`src/rtl/fire_scheduler_if.sv`:
```
`default_nettype none
// ============================================================================
// Module   : fire_scheduler_if
// Purpose  : Bundle carrying scheduling controls in and the chosen transition
//            index, override flag and selection count out.
// Revision : 1.0 - initial release
// ============================================================================
interface fire_scheduler_if #(
  parameter int N  = 4,
  parameter int FW = $clog2(N + 2)
);
  logic          go;
  logic          mode;
  logic [N-1:0]  enabled;
  logic [FW-1:0] fire;
  logic          forced;
  logic [31:0]   fire_count;

  // Environment side: drives controls, observes the selection
  modport master (
    output go, mode, enabled,
    input  fire, forced, fire_count
  );

  // Scheduler side
  modport slave (
    input  go, mode, enabled,
    output fire, forced, fire_count
  );
endinterface
`default_nettype wire

```
`src/rtl/fire_scheduler.sv`:
```
`default_nettype none
// ============================================================================
// Module   : fire_scheduler
// Purpose  : Registered, starvation-free choice of one enabled transition per
//            cycle (round-robin or LFSR start point, with an age override).
// Revision : 1.0 - initial release
// ============================================================================
module fire_scheduler #(
  parameter int          N        = 4,
  parameter int          FW       = $clog2(N + 2),
  parameter int          MAX_WAIT = 8,
  parameter logic [15:0] SEED     = 16'hACE1
) (
  input wire clk,
  input wire reset,
  fire_scheduler_if.slave bus
);

  localparam int              PW          = (N > 1) ? $clog2(N) : 1;
  localparam int              AW          = $clog2(MAX_WAIT + 1);
  localparam logic [FW-1:0]   c_IDLE      = FW'(N + 1);
  localparam logic [FW-1:0]   c_LAST      = FW'(N - 1);
  localparam logic [15:0]     c_SEED_INIT = (SEED == 16'd0) ? 16'd1 : SEED;
  // Galois feedback for x^16 + x^14 + x^13 + x^11 + 1 (right-shifting form)
  localparam logic [15:0]     c_TAPS      = 16'hB400;
  localparam logic [AW-1:0]   c_MAX_AGE   = AW'(MAX_WAIT);

  logic [FW-1:0]  r_fire;
  logic           r_forced;
  logic [PW-1:0]  r_ptr;
  logic [15:0]    r_lfsr;
  logic [31:0]    r_count;

  logic [N-1:0]   w_due;
  logic           w_active;
  logic [PW-1:0]  w_start;
  logic [2*N-1:0] w_dbl;
  logic [N-1:0]   w_rot;
  logic [PW:0]    w_sum;
  logic           w_found;
  logic [FW-1:0]  w_sel;
  logic           w_sel_forced;
  logic [PW-1:0]  w_ptr_nxt;
  logic [15:0]    w_lfsr_nxt;

  assign w_active   = bus.go && (|bus.enabled);
  // In random mode the scan starts from the pre-advance LFSR value
  assign w_start    = bus.mode ? PW'(r_lfsr % 16'(N)) : r_ptr;
  // Rotating a doubled copy puts index w_start at bit 0 of w_rot
  assign w_dbl      = {bus.enabled, bus.enabled};
  assign w_rot      = N'(w_dbl >> w_start);
  assign w_lfsr_nxt = (r_lfsr >> 1) ^ (r_lfsr[0] ? c_TAPS : 16'd0);
  assign w_ptr_nxt  = (w_sel == c_LAST) ? '0 : PW'(w_sel + FW'(1));

  // Selection: idle gate, then lowest overdue transition, then circular scan
  always_comb begin
    w_sel        = c_IDLE;
    w_sel_forced = 1'b0;
    w_found      = 1'b0;
    w_sum        = '0;
    if (w_active) begin
      for (int i = 0; i < N; i++) begin
        if (!w_found && w_due[i]) begin
          w_sel        = FW'(i);
          w_sel_forced = 1'b1;
          w_found      = 1'b1;
        end
      end
      for (int i = 0; i < N; i++) begin
        if (!w_found && w_rot[i]) begin
          w_sum = {1'b0, w_start} + (PW + 1)'(i);
          if (w_sum >= (PW + 1)'(N)) begin
            w_sum = w_sum - (PW + 1)'(N);
          end
          w_sel   = FW'(w_sum);
          w_found = 1'b1;
        end
      end
    end
  end

  // Registered selection, pointer, LFSR and selection counter
  always_ff @(posedge clk or negedge reset) begin
    if (!reset) begin
      r_fire   <= c_IDLE;
      r_forced <= 1'b0;
      r_ptr    <= '0;
      r_lfsr   <= c_SEED_INIT;
      r_count  <= '0;
    end else begin
      r_lfsr   <= w_lfsr_nxt;
      r_fire   <= w_sel;
      r_forced <= w_sel_forced;
      if (w_sel != c_IDLE) begin
        r_ptr   <= w_ptr_nxt;
        r_count <= r_count + 32'd1;
      end
    end
  end

  // Per-transition wait counters; they keep counting while go is low
  for (genvar gi = 0; gi < N; gi++) begin : g_age
    logic [AW-1:0] r_age;

    assign w_due[gi] = bus.enabled[gi] && (r_age == c_MAX_AGE);

    // Clear on selection or disable, otherwise saturate at MAX_WAIT
    always_ff @(posedge clk or negedge reset) begin
      if (!reset) begin
        r_age <= '0;
      end else if ((w_sel == FW'(gi)) || !bus.enabled[gi]) begin
        r_age <= '0;
      end else if (r_age != c_MAX_AGE) begin
        r_age <= r_age + AW'(1);
      end
    end
  end

  assign bus.fire       = r_fire;
  assign bus.forced     = r_forced;
  assign bus.fire_count = r_count;

endmodule
`default_nettype wire

```
`src/flat_wrapper.sv`:
```
// flat-port wrapper written by rule: the top's interface ports become plain ports
module fire_scheduler_flat 
#(
  parameter int          N        = 4,
  parameter int          FW       = $clog2(N + 2),
  parameter int          MAX_WAIT = 8,
  parameter logic [15:0] SEED     = 16'hACE1
)
  (clk, reset, bus_go, bus_mode, bus_enabled, bus_fire, bus_forced, bus_fire_count);
  fire_scheduler_if #(.N(N), .FW(FW)) bus_i ();
  input wire clk;
  input wire reset;
  input wire logic [$bits(bus_i.go)-1:0] bus_go;
  input wire logic [$bits(bus_i.mode)-1:0] bus_mode;
  input wire logic [$bits(bus_i.enabled)-1:0] bus_enabled;
  output wire logic [$bits(bus_i.fire)-1:0] bus_fire;
  output wire logic [$bits(bus_i.forced)-1:0] bus_forced;
  output wire logic [$bits(bus_i.fire_count)-1:0] bus_fire_count;
  assign bus_i.go = bus_go;
  assign bus_i.mode = bus_mode;
  assign bus_i.enabled = bus_enabled;
  assign bus_fire = bus_i.fire;
  assign bus_forced = bus_i.forced;
  assign bus_fire_count = bus_i.fire_count;
  fire_scheduler #(.N(N), .FW(FW), .MAX_WAIT(MAX_WAIT), .SEED(SEED)) u_core (.clk(clk), .reset(reset), .bus(bus_i));
endmodule
```
`config.mk`:
```
export PLATFORM = asap7
export DESIGN_NAME = fire_scheduler_flat
export DESIGN_NICKNAME = d
export VERILOG_FILES = /design/src/rtl/fire_scheduler_if.sv /design/src/rtl/fire_scheduler.sv /design/src/flat_wrapper.sv
export SDC_FILE = /design/constraint.sdc
export NUM_CORES = 1
export LEC_CHECK = 0
export ABC_AREA = 1
export BUFFER_PORTS_ARGS = -buffer_cell BUFx2_ASAP7_75t_R
export CORE_MARGIN = 0.5
export CORE_UTILIZATION = 35
export CORNER = BC
export CTS_CLUSTER_DIAMETER = 10
export DETAILED_ROUTE_END_ITERATION = 10
export SKIP_CTS_REPAIR_TIMING = 1
export SYNTH_ARGS = -nofsm -noshare
export SYNTH_HDL_FRONTEND = slang
export SYNTH_SLANG_ARGS = --single-unit
```
`constraint.sdc`:
```
# times in ps, capacitances in fF
create_clock -name clk -period 413 [get_ports clk]
set_input_delay 103.25 -clock clk [delete_from_list [all_inputs] [get_ports clk]]
set_output_delay 103.25 -clock clk [all_outputs]
set_load 5 [all_outputs]
```
==> results of run 1 <==
==> worst max-delay path by stage <==
stage | startpoint | end | slack [ps] | cells past startpoint
global placement | bus_mode | u_core.bus.fire_count[21] | 27 | 12
floorplan | bus_mode | u_core.bus.fire_count[22] | 72 | 13
global route | bus_mode | u_core.bus.fire_count[4] | 62 | 13
CTS | bus_mode | u_core.bus.fire_count[4] | 71 | 13
detailed placement | bus_mode | u_core.bus.fire_count[21] | 21 | 12
finish | bus_mode | u_core.bus.fire_count[4] | 69 | 13
==> cell families after synthesis <==
logic type	count (synthesis)	synth area share, %
and+or+nand+nor	183	28.7
xor gates and xnor gates	36	9.16
buffers and inverters	91	7.54
AOI/OAI and AO/OA	72	12.4
DFF	70	42.1
other	1	0.0694
==> sequential cells by signal, indices dropped and copies added, names as in the netlist <==
signal                 cells
u_core.bus.fire_count     32
u_core.r_lfsr             16
u_core.r_ptr               2
u_core.bus.forced          1
u_core.bus.fire            3
u_core.g_age.r_age        16
==> stage by stage <==
step	cell area, um^2	setup WS [ps]
after floorplan	66.0	71.8
after global placement	71.3	26.7
after detailed placement	71.3	20.9
after CTS	73.1	70.7
after global routing	73.1	62.0
final	73.1	68.9
==> report_power, final <==
group	internal [W]	switching, W	total, W
Combinational	0.000156	0.000260	0.000416
Sequential	0.000247	0.0000482	0.000296
Clock	0.000101	0.0000895	0.000190
Total	0.000505	0.000397	0.000902
==> cell usage after synthesis <==
cell | instances | area [um^2]
NOR2x1 | 78 | 6.82
INVx1 | 75 | 3.28
DFFASRHQNx1 | 70 | 26.5
NAND2x1 | 50 | 4.37
XOR2x2 | 35 | 5.61
OAI21x1 | 30 | 3.50
AOI21x1 | 20 | 2.33
AO21x1 | 18 | 1.57
AND3x1 | 11 | 0.962
NAND2x2 | 8 | 1.17
NOR3x1 | 8 | 1.28
BUFx2 | 7 | 0.510
NAND3x1 | 7 | 1.12
AND2x2 | 6 | 0.525
AND4x1 | 6 | 0.612
OA21x2 | 4 | 0.408
AND5x1 | 3 | 0.350
BUFx6f | 3 | 0.437
OR4x1 | 3 | 0.306
NOR2x2 | 2 | 0.292
BUFx3 | 1 | 0.0875
BUFx4f | 1 | 0.117
INVx2 | 1 | 0.0583
INVx3 | 1 | 0.0729
INVx4 | 1 | 0.0875
INVx5 | 1 | 0.102
NAND3x2 | 1 | 0.292
TIEHIx1 | 1 | 0.0437
XNOR2x2 | 1 | 0.160
==> area by class of cell <==
class                   count  area share (%)
flip-flops and latches     70            36.3
clock inverters             2           0.219
repair buffers             47            4.84
clock buffers              14            2.31
well taps                  98            3.91
multi-input cells         291            43.3
inverters                  79            4.92
tie cells                  70            4.19
==> routing by layer <==
metal | routed length [um] | part of all wire, % | up-vias
M7 | 0 | 0 | -
M2 | 434 | 41 | 2224
M4 | 78 | 7.4 | 25
M3 | 529 | 50 | 154
M1 | - | - | 1555
M5 | 15 | 1.4 | 0
M6 | 0 | 0 | 0
==> results.md, run 1 <==
- Initial DRT Pass Iterations: 3
- Die height: 14.4 um
- Worst Path Arrival: 377 ps
- M2 GRT Util: 15.3%
- Sink of the worst hold path: u_core.r_lfsr[1]
- Slowest-stage cell, CP: AOI21x1
- Worst hold margin: 29.0 ps
- Worst-Margin Slew: 202 ps
- Layout area overhead: 16.1%
- Unique masters post-synth: 29
- Cells along the critical path: BUFx2 > NAND2x2 > OAI21x1 > INVx5 > OAI21x1 > NAND2x1 > NAND3x1 > NOR2x1 > AOI21x1 > NAND2x2 > NOR2x1 > NAND2x1 > XOR2x2
- Capturing point of the worst reg2reg path: u_core.bus.fire_count[4]
- RSZ-0062 raised after global routing: false
- # port buffers: 43
- Multi-input gate area in the final layout: 31.7 um^2
- Reg2reg setup slack: 78 ps
- Post-DP HPWL: 833 um
- Routed wire length: 1.06 mm
- # IOs: 44
- Clock Path Buffers: 2
- Worst reg2reg path depth: 11
- M4 usage: 2.77%
- Final core occ: 41.5%
- Mapped Cells: 453
- Clock latency at the later pin of the worst-skew pair: 47 ps
- Worst hold stages: 1
- Root buffer cell: BUFx4
- Tightest Hold Check Type: flop to flop
- Setup Skew: 3.07 ps
- Worst Path Buf+Inv: 2
- Yosys warning count: 1
- Most frequent cells in the layout: 78 x NOR2x1, 75 x INVx1, 70 x DFFASRHQNx1, 70 x TIEHIx1, 50 x NAND2x1
- Max_cap viols: 0
- Crit path kind: input pin to flop
- Seq. cell area: 26.5 um^2
- Synthesized area per cell: 0.139 um^2
- Leak pwr: 35.0 nW
- Avg WL per Cell: 1.58 um
- Crit. End Element: flop
- Final Slew Violations: 0
- Final min period: 344 ps
- Finished Layout Cells: 671
- Pwr/cell area: 12300 mW/mm^2
- Max stage delay on crit path: 35 ps
- Busiest grt layer: M2
- Clk sinks: 70
- Vias in the first global route: 3784
- Diodes inserted: 0
- Number of H-tree levels: 3
- Fin. Hold Viols: 0
- Peak Freq: 2910 MHz
- Worst rel slew slack: 36.9%
- Placeable Area: 176 um^2
- Reg clk slew, reported paths: 17 ps
- Die area: 208 um^2
- FF-to-FF Start: u_core.r_lfsr[0]
- Fraction of the yosys area taken by sequential cells: 42.1%
- Initial core utilization: 35.7%
- Cell Area, Synth: 63.0 um^2
- Share of cells above drive strength 1: 21.6%
- Post-synthesis register bit count: 70
- Total GRT Usage: 6.68%
- Final setup violation count: 0
- Fillers: 905
- Final worst-path cycle share: 83.3%
- First-pass GRT wire length: 1.79 mm
- Row Count: 49
- Crit start category: input pin
- Final global-route overflow total: 0
- Final nets: 576
- Cell count after placement: 655
- Min-delay src: u_core.r_lfsr[2]
- Residual DRC count: 0
- Routability cong.: 0.539
- VDD IR max: 0.00304 V
- M3 usage: 13.2%
- Antenna Violating Nets Remaining: 0
- Status: finished, final reports clean
- Sum Neg Setup Slack: 0 ps
- Iteration-0 DRC Markers: 126
- CP max FO: 12
- Worst endpoint required time: 446 ps
- Die W: 14.4 um
- Largest net degree at the start of global routing: 54
- Commonest non-fill, non-tap cell in the layout: NOR2x1
- Delay-heaviest family, CP: simple AND/OR/NAND/NOR gates
- Vias per cell: 5.90
- Clock buffer count from CTS: 9
- Pwr Total: 0.000902 W
- TritonCTS clock tree: built
- DR vias: 3958
(Power assumes the default switching activity.)
==> run 2: changes to the inputs <==
ABC_AREA = 0   (was 1)
clock period = 300 ps   (was 413 ps; I/O delays follow)
==> run 2 against run 1 <==
Net effect:
- die area decreased by 18%
- synthesized area decreased by 19%
- power increased by 5.6%
- non-clock buffer count increased by 31
- clock power increased by 27%
- clock skew decreased by 0.15 ps
- largest cell class is now sequential cells
- global-route usage decreased by 0.080 points
- sequential share of layout area increased by 5.4 points
- design area decreased by 13%
- first-iteration DRC count decreased by 60%
- combinational power decreased by 18%
==> results.md, run 2 <==
- Top cells by count, synth: 70 x DFFASRHQNx1, 61 x INVx1, 29 x XNOR2x2, 18 x AND2x2, 16 x OR3x1
- Clk sinks: 70 (unchanged)
- Most common cell in the netlist: DFFASRHQNx1
- Top_reg_cell synth: DFFASRHQNx1
- Largest net degree at the start of global routing: 36 (-33%)
- Routability cong.: 0.530 (-1.6%)
- Final min period: 288 ps
- Routed wire length: 848 um (-20%)
- Yosys warning count: 1 (unchanged)
- Total GRT Usage: 6.60% (-0.080 points)
- Worst-Margin Slew: 131 ps (-71.2 ps)
- Status: finished, final reports clean
- Fillers: 699 (-23%)
- Die W: 13.0 um (-9.6%)
- Die area: 170 um^2 (-18%)
- Root buffer cell: BUFx4
- Clock share of power: 25.3% (+4.2 points)
- Clock latency at the later pin of the worst-skew pair: 47 ps (about the same)
- Peak Freq: 3470 MHz
- Reg clk slew, reported paths: 17 ps (about the same)
- Largest register FFs: 32 (unchanged)
- # IOs: 44 (unchanged)
- VDD IR max: 0.00348 V (+15%)
- Crit start category: flop
- Internal cell power: 0.000601 W (+19%)
- Avg WL per Cell: 1.51 um (-4.1%)
- Seq pwr share: 38.8% (+6.0 points)
- Pwr Total: 0.000953 W (+5.6%)
- Antenna Violating Nets Remaining: 0 (unchanged)
- Final core occ: 44.7% (+3.3 points)
- Synth top area share: 52.3% (+10 points)
- DR vias: 3324 (-16%)
- Leak pwr: 29.9 nW (-14%)
- Layout area overhead: 25.5%
- Residual DRC count: 0 (unchanged)
- Fraction of the yosys area taken by sequential cells: 52.3% (+10 points)
- Final worst-path cycle share: 96.0%
- Clock Path Buffers: 2 (unchanged)
- Die height: 13.0 um (-9.6%)
- RSZ-0062 raised after global routing: false
- Post-DP HPWL: 650 um (-22%)
- First-pass GRT wire length: 1.40 mm (-22%)
- Setup Skew: 2.92 ps (-0.149 ps)
- Pwr/cell area: 15000 mW/mm^2 (+21%)
- Number of H-tree levels: 3 (unchanged)
- Vias in the first global route: 3171 (-16%)
- Mapped Cells: 318 (-30%)
- Initial DRT Pass Iterations: 4 (+1)
- Crit. End Element: flop
- Unique masters post-synth: 32 (+10%)
- Max_cap viols: 0 (unchanged)
- Final global-route overflow total: 0 (unchanged)
- Most frequent cells in the layout: 70 x DFFASRHQNx1, 70 x TIEHIx1, 61 x INVx1
- Share of cells above drive strength 1: 37.4% (+16 points)
- Tightest Hold Check Type: flop to flop
- Switching Share: 36.9% (-7.2 points)
- Final setup violation count: 0 (unchanged)
- Worst rel slew slack: 59.2% (+22 points)
- Crit path kind: flop to flop
- Diodes inserted: 0 (unchanged)
- Worst Path Arrival: 321 ps (-56 ps)
- Final nets: 477 (-17%)
- # port buffers: 43 (unchanged)
- Async SR Flop Fraction: 100% (unchanged)
- Initial core utilization: 35.6% (-0.081 points)
- Row Count: 44 (-10%)
- Multi-input gate area in the final layout: 21.0 um^2 (-34%)
- Synthesized area per cell: 0.160 um^2 (+15%)
- Placeable Area: 142 um^2 (-19%)
- Vias per cell: 5.93 (+0.45%)
- Switch Pwr: 0.000351 W (-12%)
- TritonCTS clock tree: built
- Worst endpoint required time: 333 ps (-113 ps)
- Clock buffer count from CTS: 9 (unchanged)
- CP max FO: 3 (-9)
- Post-synthesis register bit count: 70 (unchanged)
- Fin. Hold Viols: 0 (unchanged)
- Seq. cell area: 26.5 um^2 (unchanged)
- Power share of the combinational group: 35.8% (-10 points)
- Iteration-0 DRC Markers: 50 (-60%)
- Cell Area, Synth: 50.8 um^2 (-19%)
- Cell taking the most area after synthesis: DFFASRHQNx1
- Largest cells by area after synthesis: DFFASRHQNx1 52%, XNOR2x2 9.2%, INVx1 5.3%
- Final Slew Violations: 0 (unchanged)
[run 2: power groups by stage]
stage / Combinational (W) / Clock (W) / Sequential (W)
6_report: 0.000341 / 0.000241 / 0.000370
3_3_place_gp: 0.000341 / 0 / 0.000377
4_1_cts: 0.000343 / 0.000245 / 0.000370
2_1_floorplan: 0.000242 / 0 / 0.000378
5_1_grt: 0.000356 / 0.000255 / 0.000374
3_5_place_dp: 0.000342 / 0 / 0.000377
[run 2: path summary, 6_finish.rpt]
check                                          from                         to  slack, ps  depth (start not counted)
max reg2reg                u_core.bus.fire_count[9]  u_core.bus.fire_count[31]         12                          8
max                        u_core.bus.fire_count[9]  u_core.bus.fire_count[31]         12                          8
min in group asynchronous                     reset   u_core.g_age[0].r_age[2]         45                          1
min                                u_core.r_lfsr[5]           u_core.r_lfsr[4]         29                          1
min reg2reg                        u_core.r_lfsr[5]           u_core.r_lfsr[4]         29                          1
max in group asynchronous                     reset   u_core.g_age[3].r_age[2]        169                          2
[run 2: per-layer routing]
metal	up-vias	wire length, um	GRT usage, %
M2	1874	345	14.7
M7	-	0	0
M4	32	60	2.50
M6	0	0	0
M3	145	420	12.8
M1	1273	-	-
M5	0	21	2.45
[run 2: metrics by stage]
step           setup WS (ps)  hold slack, ps  instance area [um^2]  TNS [ps]  instances
2_1_floorplan         0.0836            30.8                  53.9         0        387
3_3_place_gp           0.233            31.5                  62.1         0        546
3_5_place_dp           -3.98            31.4                  62.1     -13.7        546
4_1_cts                 10.3            30.1                  63.7         0        561
5_1_grt                 5.43            30.9                  63.7         0        561
6_report                12.1            29.1                  63.7         0        561
[run 2: cells by family after synthesis]
family / after synthesis / synth area share [%]
AND/OR/NAND/NOR: 92 / 17.0
XOR/XNOR: 37 / 11.7
buffers and inverters: 68 / 6.35
AO/OA/AOI/OAI: 50 / 12.5
flip-flops: 70 / 52.3
other: 1 / 0.0862
[run 2: layout make-up]
cell class | instances | share of cell area [%]
sequential | 70 | 41.7
clock buffer | 12 | 2.20
tie | 70 | 4.81
tap | 88 | 4.03
multi-input combinational | 179 | 32.9
timing repair buffer | 78 | 9.82
inverter | 61 | 4.19
clock inverter | 3 | 0.343
[run 2: critical path, cell delays in order, from the launching register on]
cell         delay [ps]
DFFASRHQNx1          47
OR5x1                34
OR4x1                27
OR4x1                31
OR4x1                29
OR4x1                26
OR5x1                41
OR3x1                28
XNOR2x1              10
